==> config.mk <==
export PLATFORM = asap7
export DESIGN_NAME = key_sync_edge
export DESIGN_NICKNAME = d
export VERILOG_FILES = /design/src/rtl/key_sync_pkg.sv /design/src/rtl/key_sync_chan.sv /design/src/rtl/key_sync_edge.sv
export SDC_FILE = /design/constraint.sdc
export NUM_CORES = 1
export LEC_CHECK = 0
export BUFFER_PORTS_ARGS = -buffer_cell BUFx2_ASAP7_75t_R
export CORE_MARGIN = 1
export CORE_UTILIZATION = 23
export CORNER = WC
export CTS_BUF_LIST = BUFx16f_ASAP7_75t_R
export DETAILED_ROUTE_END_ITERATION = 6
export PLACE_DENSITY = 0.46
export SYNTH_ARGS = -nofsm -noshare
export SYNTH_HDL_FRONTEND = slang
export SYNTH_SLANG_ARGS = --single-unit
==> constraint.sdc <==
# times in ps, capacitances in fF
create_clock -name clock -period 620 [get_ports clock]
set_input_delay 62 -clock clock [delete_from_list [all_inputs] [get_ports clock]]
set_output_delay 62 -clock clock [all_outputs]
set_load 5 [all_outputs]
==> src/rtl/key_sync_pkg.sv <==
// Shared constants and types for the key synchroniser/debouncer.
package key_sync_pkg;

  typedef enum logic [1:0] {
    EDGE_RISE = 2'd0,
    EDGE_FALL = 2'd1,
    EDGE_BOTH = 2'd2
  } edge_mode_e;

  localparam int unsigned EVT_CNT_W = 8;

  // True when a transition to new_level should raise a pulse under mode.
  function automatic logic edge_match(input edge_mode_e mode, input logic new_level);
    return (mode == EDGE_BOTH) ||
           ((mode == EDGE_RISE) && new_level) ||
           ((mode == EDGE_FALL) && !new_level);
  endfunction

endpackage

==> src/rtl/key_sync_chan.sv <==
// One key channel: synchroniser chain, debounce counter, edge pulse and,
// with KEY_SYNC_EVT_CNT_EN defined, a saturating pulse counter.
module key_sync_chan
  import key_sync_pkg::*;
#(
  parameter int unsigned SYNC_STAGES     = 2,
  parameter int unsigned DEBOUNCE_CYCLES = 4,
  parameter edge_mode_e  EDGE_MODE       = EDGE_FALL
) (
  input  logic clock,
  input  logic reset,
  input  logic key,
  output logic key_level,
  output logic key_pulse
`ifdef KEY_SYNC_EVT_CNT_EN
  ,
  output logic [EVT_CNT_W-1:0] evt_count
`endif
);

  localparam int unsigned      CNT_W    = $clog2(DEBOUNCE_CYCLES) + 1;
  localparam logic [CNT_W-1:0] CNT_LAST = CNT_W'(DEBOUNCE_CYCLES - 1);

  logic [SYNC_STAGES-1:0] sync;
  logic [CNT_W-1:0]       cnt;
  logic                   sampled;

  assign sampled = sync[SYNC_STAGES-1];

  // The pulse is set in the same edge that updates key_level, so both
  // become visible together.
  always_ff @(posedge clock) begin
    if (reset) begin
      sync      <= '0;
      cnt       <= '0;
      key_level <= 1'b0;
      key_pulse <= 1'b0;
    end else begin
      sync      <= {sync[SYNC_STAGES-2:0], key};
      key_pulse <= 1'b0;
      if (sampled == key_level) begin
        cnt <= '0;
      end else if (cnt == CNT_LAST) begin
        key_level <= sampled;
        cnt       <= '0;
        key_pulse <= edge_match(EDGE_MODE, sampled);
      end else begin
        cnt <= cnt + CNT_W'(1);
      end
    end
  end

`ifdef KEY_SYNC_EVT_CNT_EN
  always_ff @(posedge clock) begin
    if (reset) begin
      evt_count <= '0;
    end else if (key_pulse && (evt_count != '1)) begin
      evt_count <= evt_count + EVT_CNT_W'(1);
    end
  end
`endif

endmodule

==> src/rtl/key_sync_edge.sv <==
// Multi-channel key synchroniser/debouncer with edge pulses.
// Define KEY_SYNC_EVT_CNT_EN to build the per-channel evt_count port.
module key_sync_edge
  import key_sync_pkg::*;
#(
  parameter int unsigned CHANNELS        = 4,
  parameter int unsigned SYNC_STAGES     = 2,
  parameter int unsigned DEBOUNCE_CYCLES = 4,
  parameter edge_mode_e  EDGE_MODE       = EDGE_FALL
) (
  input  logic                clock,
  input  logic                reset,
  input  logic [CHANNELS-1:0] key,
  output logic [CHANNELS-1:0] key_level,
  output logic [CHANNELS-1:0] key_pulse
`ifdef KEY_SYNC_EVT_CNT_EN
  ,
  output logic [EVT_CNT_W*CHANNELS-1:0] evt_count
`endif
);

  for (genvar i = 0; i < CHANNELS; i++) begin : g_chan
    key_sync_chan #(
      .SYNC_STAGES    (SYNC_STAGES),
      .DEBOUNCE_CYCLES(DEBOUNCE_CYCLES),
      .EDGE_MODE      (EDGE_MODE)
    ) u_chan (
      .clock    (clock),
      .reset    (reset),
      .key      (key[i]),
      .key_level(key_level[i]),
      .key_pulse(key_pulse[i])
`ifdef KEY_SYNC_EVT_CNT_EN
      ,
      .evt_count(evt_count[EVT_CNT_W*i +: EVT_CNT_W])
`endif
    );
  end

endmodule

==> qor.yml, run 1 <==
port_buffers: 13
synth_cell_types: 18
grt_overflow: 0
holdPathStages: 2
vdd_drop_max_mv: 2.38
ant_nets: 0
synth_area_leaders: "DFFHQNx1 (52%), XOR2x2 (8.1%), AND3x1 (4.4%)"
ys_seq_elements: 28
p_leak_nw: 220
syn_nets: 112
hold_buffers: 0
critPathArrivalTime_ps: 218
cts_root_buf: "BUFx16f"
regArea_sq_um: 8.16
antenna_cells: 0
synthCells: 106
grt_pass1_vias: 772
synth_top_area_frac: 0.518
pre_cts_ws_ps: 323
period_needed_ps: 280
fin_hold_ws_ps: 40.9
vias: 760
die_area_sq_um: 106
drive_gt1_frac: 0.376
finalSetupViolCount: 0
status: "finished, final reports clean"
fin_worst_skew_ps: 1.82
fin_ws_ps: 340
start_util: 0.237
boundaryPins: 14
grt_start_max_net_pins: 21
hold_path_class: "in -> reg"
cts_tree: "built"
vias_per_cell: 4.50
nets: 116
yosys_warnings: 1
postCtsSetupBuffers: 0
clk_latency_ps: 51
drv_slew: 0
final.fill_count: 298
wl_m4_um: 15
crit_required_ps: 558
ys_seq_area_frac: 0.518
start_kind: "register"
place.gp.congestion: 0.485
hold_viol_final: 0
syn_area_sq_um: 15.8
numCtsBuffers: 3
drc: 0
syn_avg_cell_area_sq_um: 0.149
drt_iter0_drc: 15
die_w_um: 10.3
core_sq_um: 66.5
grtUsageTotal: 0.0233
slew_headroom: 0.688
clock_path_buffers: 2
dp_hpwl_um: 146
die_h_um: 10.3
maxCapViolations: 0
synth_top_area_cell: "DFFHQNx1"
grt_pass1_wl_um: 327
fin_crit_sh: 0.451
dr.pass1.iters: 2
cts_resized: 0
h-tree-depth: 1
rsz0062_at_grt: "false"
drt-total-wl_um: 188
cp-end-kind: "output port"
worst_slew_pin_slew_ps: 99.7
area_growth_pct: 15.2
multiInputGateArea_sq_um: 5.70
routedWlPerCell_um: 1.11
max_freq_mhz: 3570
tns_ps: 0
m2_length_um: 81
cts_sinks: 28
clkTransAtPathRegs_ps: 17
crit_path_max_fanout: 3
critical_path_class: "reg -> out"
rows: 30
p_per_area_mw_per_mm2: 4790
reg2reg_depth: 3
dr_wl_m3_um: 84
-- cells in the final DEF, fill, tap and decap left out --
| cell type | synthesis | final |
|---|---|---|
| INVx1 | 12 | 12 |
| AND3x1 | 8 | 8 |
| BUFx16f | 0 | 3 |
| INVx2 | 1 | 2 |
| OA211x2 | 3 | 3 |
| BUFx2 | 9 | 13 |
| DFFHQNx1 | 28 | 28 |
| XOR2x2 | 8 | 8 |
| OR5x1 | 3 | 3 |
| NOR3x1 | 3 | 3 |
| OAI21x1 | 3 | 3 |
| AND4x1 | 5 | 5 |
| OR2x2 | 4 | 4 |
| AOI211x1 | 1 | 1 |
| OA21x2 | 1 | 1 |
| AND2x2 | 7 | 7 |
| NOR2x1 | 5 | 5 |
-- cell families (layout without fill, tap and decap cells) --
logic type,count (synthesis),count (layout),synth area share
XOR/XNOR,8,8,0.0813
flip-flops,28,28,0.518
buffers and inverters,27,30,0.121
AND/OR/NAND/NOR,35,35,0.218
AO/OA/AOI/OAI,8,8,0.0619
-- per-layer routing --
metal  GRT usage  up-vias  part of all wire
M1             -      338                 -
M2        0.0493      391              0.43
M3        0.0412       25              0.45
M4        0.0165        6             0.080
M5       0.00818        0             0.037
M6             0        0                 0
M7             0        -                 0
-- final timing paths --
| check | from | endpoint | slack, ps |
|---|---|---|---|
| max | g_chan[3].u_chan.key_level | key_level[3] | 340 |
| min | key[1] | g_chan[1].u_chan.sync[0] | 41 |
| max reg2reg | g_chan[3].u_chan.key_level | g_chan[3].u_chan.cnt[2] | 380 |
| min reg2reg | g_chan[1].u_chan.sync[0] | g_chan[1].u_chan.sync[1] | 69 |
-- through the flow --
step / utilization / cell area [sq um] / power (mW) / cells
CTS: 0.273 / 18.2 / 0.0881 / 169
finish: 0.273 / 18.2 / 0.0871 / 169
global route: 0.273 / 18.2 / 0.0890 / 169
global placement: 0.258 / 17.1 / 0.0476 / 165
floorplan: - / 15.8 / 0.0473 / 106
detailed placement: 0.258 / 17.1 / 0.0477 / 165
-- flip-flops by register name (all words and copies together) (netlist names) --
signal and count:
g_chan.u_chan.key_pulse 4, g_chan.u_chan.cnt 12, g_chan.u_chan.sync 8, g_chan.u_chan.key_level 4
-- worst max-delay path: stages, from the launching register on --
cell and delay (ps):
DFFHQNx1 91, INVx1 29, BUFx2 47
-- where the power goes --
group / total, mW / internal, mW / switching (mW)
combinational: 0.00275 / 0.00141 / 0.00121
sequential: 0.0438 / 0.0431 / 0.000598
clock: 0.0406 / 0.0266 / 0.0140
-- cell usage after synthesis --
cell and number:
DFFHQNx1 28, INVx2 1, OA21x2 1, BUFx2 9, AND4x1 5, AND3x1 8
BUFx3 1, INVx1 12, BUFx6f 4, OR2x2 4, XOR2x2 8, OR5x1 3
NOR3x1 3, OAI21x1 3, OA211x2 3, NOR2x1 5, AND2x2 7, AOI211x1 1
-- final cells by class --
cell class	count	area share
Clock buffer	3	0.0530
Clock inverter	1	0.00321
Inverter	13	0.0321
Multi-Input combinational cell	51	0.314
Sequential cell	28	0.449
Tap cell	60	0.0963
Timing Repair Buffer	13	0.0522
(Power assumes the default switching activity.)
==> run 2, diff against run 1 <==
PLACE_DENSITY = 0.48   (was 0.46)
clock period = 240 ps   (was 620 ps; I/O delays follow)
==> run 2 against run 1 <==
Compared with the run above: the flow now finishes with violations (negative setup slack); worst hold slack lost 39 ps; cell count grew 7.1%; count of clock-buffer cells in the layout is the same; highest routed layer unchanged; final area grew 7.5%; clock skew grew 0.35 ps; register-to-register slack lost 390 ps; critical path depth grew 2; power grew to 2.6 times the previous value; via count grew 7.9%; die area is the same.
==> qor.yml, run 2 (synthesis results as in run 1) <==
status: "complete, but fails checks"
violations: "negative setup slack"
rsz0062_at_grt: "true"
clkTransAtPathRegs_ps: 17  # about the same
dr_wl_m3_um: 101  # +20%
pre_cts_ws_ps: 4.40  # -318 ps
rows: 30  # unchanged
power_mw: 0.225  # +160%
drv_slew: 0  # unchanged
grt_start_max_net_pins: 17  # -19%
critPathBufInv: 1  # -1
port_buffers: 13  # unchanged
area_growth_pct: 23.7
place.gp.congestion: 0.484  # -0.23%
cp-end-kind: "register"
antenna_cells: 0  # unchanged
finalSetupViolCount: 2  # +2
critPathTopFamily: "flip-flops"
boundaryPins: 14  # unchanged
h-tree-depth: 1  # unchanged
die_w_um: 10.3  # unchanged
hold_viol_final: 0  # unchanged
fin_worst_skew_ps: 2.17  # +0.353 ps
routedWlPerCell_um: 1.14  # +2.8%
numPlacedInstances: 175  # +6.1%
dp_hpwl_um: 160  # +9.8%
fin_crit_sh: 1.06
regMostFlops: "g_chan.u_chan.cnt"
hold_buffers: 0  # unchanged
die_area_sq_um: 106  # unchanged
cpPeakStageDelay_ps: 82  # -9 ps
vdd_drop_max_mv: 4.34  # +82%
p_leak_nw: 263  # +20%
numCtsBuffers: 3  # unchanged
p_per_area_mw_per_mm2: 11500  # +140%
mostFrequentLayoutCell: "DFFHQNx1"
critical_path_class: "reg -> reg"
drt-total-wl_um: 207  # +10%
cts_tree: "built"
drc: 0  # unchanged
layout_common_cells: "DFFHQNx1 (28), BUFx2 (15), INVx1 (9)"
nets: 129  # +11%
grt_overflow: 0  # unchanged
start_kind: "register"
wl_m4_um: 13  # -13%
period_needed_ps: 254
grt_pass1_vias: 825  # +6.9%
fin_hold_ws_ps: 1.47  # -39.5 ps
drive_gt1_frac: 0.463  # +0.0867
grtUsageTotal: 0.0261  # +0.00271
m2_length_um: 89  # +9.9%
cts_sinks: 28  # unchanged
critPathArrivalTime_ps: 288  # +70 ps
cts_root_buf: "BUFx16f"
die_h_um: 10.3  # unchanged
slew_headroom: 0.724  # +0.0359
dr.pass1.iters: 2  # unchanged
worstPathCellList: "BUFx3 -> XOR2x2 -> AND2x2 -> OA211x2"
start_util: 0.237  # unchanged
vias_per_cell: 4.53  # +0.74%
drt_iter0_drc: 7  # -8
cp_slowest_cell: "DFFHQNx1"
ant_nets: 0  # unchanged
reg_top3: "g_chan.u_chan.cnt (12), g_chan.u_chan.sync (8)"
clk_latency_ps: 51  # about the same
fin_ws_ps: -14.4  # -355 ps
crit_path_max_fanout: 3  # unchanged
clock_path_buffers: 2  # unchanged
vias: 820  # +7.9%
max_freq_mhz: 3930
worst_slew_pin_slew_ps: 88.3  # -11.5 ps
maxCapViolations: 0  # unchanged
grt_pass1_wl_um: 365  # +12%
crit_required_ps: 274  # -284 ps
largest_reg_flops: 12  # unchanged
final_cells: 181  # +7.1%
core_sq_um: 66.5  # unchanged
hold_path_class: "in -> reg"
top_layer: "M5"
## run 2: cell count changes in the layout (fill, tap and decap cells not counted)
cell,delta
BUFx6f,+4
INVx1,-3
INVx3,+2
BUFx2,+2
BUFx3,+7
## run 2: through the flow
| step | util | setup TNS (ps) | instance area [sq um] |
|---|---|---|---|
| floorplan | - | -57.2 | 15.8 |
| global placement | 0.270 | 0 | 18.0 |
| detailed placement | 0.270 | 0 | 18.0 |
| CTS | 0.290 | -19.5 | 19.3 |
| global route | 0.294 | -32.7 | 19.5 |
| finish | 0.294 | -15.2 | 19.5 |
## run 2: path summary, 6_finish.rpt
check	start	endpoint	slack, ps	depth (start not counted)
min reg2reg	g_chan[1].u_chan.sync[0]	g_chan[1].u_chan.sync[1]	68	1
max	g_chan[0].u_chan.key_level	g_chan[0].u_chan.cnt[2]	-14	4
min	reset	g_chan[3].u_chan.sync[1]	1	2
max reg2reg	g_chan[0].u_chan.key_level	g_chan[0].u_chan.cnt[2]	-14	4
## run 2: layout make-up
class / instances / area (sq um)
Multi-Input combinational cell: 51 / 5.70
Timing Repair Buffer: 26 / 2.29
Inverter: 13 / 0.656
Fill cell: 299 / 47.0
Clock buffer: 3 / 0.962
Sequential cell: 28 / 8.16
Tap cell: 60 / 1.75
## run 2: metal layers
metal,track usage,vias up
M1,-,363
M2,0.0568,428
M3,0.0502,23
M4,0.0150,6
M5,0.00506,0
M6,0,0
M7,0,-
## run 2: what timing repair did
item,in CTS,in global routing
setup endpoints to repair,4,7
pin swaps,0,2
setup buffers,3,1
resized for setup,10,9
## run 2: where the power goes
group | internal, mW | total [mW] | switching, mW
sequential | 0.111 | 0.113 | 0.00144
clock | 0.0678 | 0.103 | 0.0356
combinational | 0.00483 | 0.00875 | 0.00375
==> run 3, diff against run 2 <==
--- a/constraint.sdc
+++ b/constraint.sdc
@@ -3,3 +3,3 @@
 set_input_delay 24 -clock clock [delete_from_list [all_inputs] [get_ports clock]]
 set_output_delay 24 -clock clock [all_outputs]
-set_load 5 [all_outputs]
+set_load 0.5 [all_outputs]
==> run 3 against run 2 <==
Compared with the run above: the flow now finishes without violations; register-to-register slack better by 19 ps; final area is 2.6% lower; die area stayed put; flip-flop and latch count stayed put; wire length is 1.9% lower; worst hold slack better by 0.099 ps; via count is 2.0% lower; clock power hardly changed; first-iteration DRC count stayed put; critical endpoint unchanged; largest power group unchanged.
==> qor.yml, run 3 (synthesis results as in run 1) <==
status: "finished, final reports clean"
nets: 126  # -2.3%
dp_hpwl_um: 160  # unchanged
drt-total-wl_um: 203  # -1.9%
p_int_mw: 0.184  # about the same
start_kind: "register"
grt_overflow: 0  # unchanged
worstPathCellList: "XOR2x2 -> AND2x2 -> OA211x2"
fin_worst_skew_ps: 2.68  # +0.515 ps
period_needed_ps: 236  # -18.9 ps
die_w_um: 10.3  # unchanged
clkTransAtPathRegs_ps: 17  # about the same
critPathTopFamily: "flip-flops"
p_per_area_mw_per_mm2: 11800  # +2.6%
largest_reg_flops: 12  # unchanged
grt_pass1_wl_um: 360  # -1.4%
place.gp.congestion: 0.484  # unchanged
critPathBufInv: 0  # -1
clk_latency_ps: 52  # about the same
numCtsBuffers: 3  # unchanged
die_h_um: 10.3  # unchanged
grt_start_max_net_pins: 17  # unchanged
worst_slew_pin_slew_ps: 86.7  # -1.57 ps
cts_sinks: 28  # unchanged
drive_gt1_frac: 0.441  # -0.0221
max_freq_mhz: 4250  # +8.0%
regMostFlops: "g_chan.u_chan.cnt"
grt_pass1_vias: 813  # -1.5%
hold_path.startpoint: "reset"
boundaryPins: 14  # unchanged
p_sw_frac: 0.180  # -0.000835
rows: 30  # unchanged
finalSetupViolCount: 0  # -2
critical_path_class: "reg -> reg"
reg2reg_depth: 3  # -1
h-tree-depth: 1  # unchanged
critPathArrivalTime_ps: 270  # -18 ps
hold_buffers: 0  # unchanged
fin_crit_sh: 0.981  # -0.0787
drt_iter0_drc: 7  # unchanged
hold_path_class: "in -> reg"
maxCapViolations: 0  # unchanged
dr.pass1.iters: 2  # unchanged
power_mw: 0.225  # -0.13%
start_util: 0.237  # unchanged
seq_power_share: 0.502  # about the same
antenna_cells: 0  # unchanged
area_growth_pct: 20.5
vias: 804  # -2.0%
grtUsageTotal: 0.0258  # -0.000264
vdd_drop_max_mv: 4.33  # -0.19%
r2r-end: "g_chan[0].u_chan.cnt[2]"
fin_hold_ws_ps: 1.57  # +0.0995 ps
drc: 0  # unchanged
holdPathStages: 2  # unchanged
hold_viol_final: 0  # unchanged
combPwrFrac: 0.039  # about the same
place_area_sq_um: 18.0  # unchanged
pwr-share-clk: 0.459  # about the same
drv_slew: 0  # unchanged
ant_nets: 0  # unchanged
slew_headroom: 0.729  # +0.00489
r2r_slack_ps: 4  # +19 ps
cp-end-kind: "register"
rsz0062_at_grt: "true"
die_area_sq_um: 106  # unchanged
vias_per_cell: 4.52  # -0.30%
layout_common_cells: "DFFHQNx1 (28), BUFx2 (17), INVx1 (10)"
crit_path_max_fanout: 3  # unchanged
cts_tree: "built"
cp_slowest_cell: "DFFHQNx1"
final_area_sq_um: 19.0  # -2.6%
crit_required_ps: 274  # about the same
reg2reg_from: "g_chan[0].u_chan.key_level"
clock_path_buffers: 2  # unchanged
final.fill_count: 296  # -1.0%
routedWlPerCell_um: 1.14  # -0.28%
mostFrequentLayoutCell: "DFFHQNx1"
p_leak_nw: 240  # -8.8%
port_buffers: 13  # unchanged
cts_root_buf: "BUFx16f"
cpPeakStageDelay_ps: 89  # +7 ps
hold_path_end: "g_chan[3].u_chan.sync[1]"
core_sq_um: 66.5  # unchanged
reg_top3: "g_chan.u_chan.cnt (12), g_chan.u_chan.sync (8)"
power.switching_mw: 0.0405  # -0.59%
## run 3: cell types whose count changed in the layout (fill, tap and decap cells not counted)
cell,change
BUFx3,-2
BUFx6f,-3
BUFx2,+2
INVx3,-2
INVx2,+1
INVx1,+1
## run 3: worst max-delay path by stage
stage,startpoint,to,slack (ps),cells past startpoint
final,g_chan[0].u_chan.key_level,g_chan[0].u_chan.cnt[2],4,3
after global routing,g_chan[2].u_chan.key_level,g_chan[2].u_chan.cnt[2],-2,3
after CTS,g_chan[2].u_chan.key_level,key_level[2],2,3
after detailed placement,g_chan[1].u_chan.sync[1],g_chan[1].u_chan.cnt[2],4,3
after global placement,g_chan[3].u_chan.sync[1],g_chan[3].u_chan.cnt[2],6,3
after floorplan,g_chan[1].u_chan.sync[1],g_chan[1].u_chan.cnt[2],-19,4
## run 3: layer usage
| layer | wire length [um] | vias up | track usage | share of wire |
|---|---|---|---|---|
| M1 | - | 357 | - | - |
| M2 | 90 | 418 | 0.0571 | 0.44 |
| M3 | 96 | 23 | 0.0490 | 0.47 |
| M4 | 12 | 6 | 0.0146 | 0.059 |
| M5 | 4 | 0 | 0.00506 | 0.020 |
| M6 | 0 | 0 | 0 | 0 |
| M7 | 0 | - | 0 | 0 |
## run 3: layout make-up
type	instances	area, sq um	area share
flip-flops and latches	28	8.16	0.429
multi-input cells	51	5.70	0.300
repair buffers	23	1.82	0.0959
well taps	60	1.75	0.0920
clock buffers	3	0.962	0.0506
inverters	13	0.612	0.0322
## run 3: power groups by stage
stage	combinational [mW]	clock, mW	sequential, mW
after floorplan	0.00630	0	0.116
after CTS	0.00879	0.105	0.113
after global routing	0.00918	0.108	0.113
final	0.00872	0.103	0.113
after global placement	0.00866	0	0.116
after detailed placement	0.00876	0	0.116
## run 3: what timing repair did
item	in CTS	in global routing
setup endpoints to repair	4	5
cloned	0	0
pin swaps	0	2
resized for setup	2	4
endpoints found under the hold margin	0	0
setup buffers	1	1
## run 3: through the flow
| step | setup slack (ps) | cells | util | setup TNS [ps] |
|---|---|---|---|---|
| final | 4.45 | 178 | 0.286 | 0 |
| after CTS | 1.69 | 177 | 0.284 | 0 |
| after global placement | 5.78 | 175 | 0.270 | 0 |
| after floorplan | -19.1 | 106 | - | -57.2 |
| after global routing | -1.57 | 178 | 0.286 | -4.36 |
| after detailed placement | 4.40 | 175 | 0.270 | 0 |
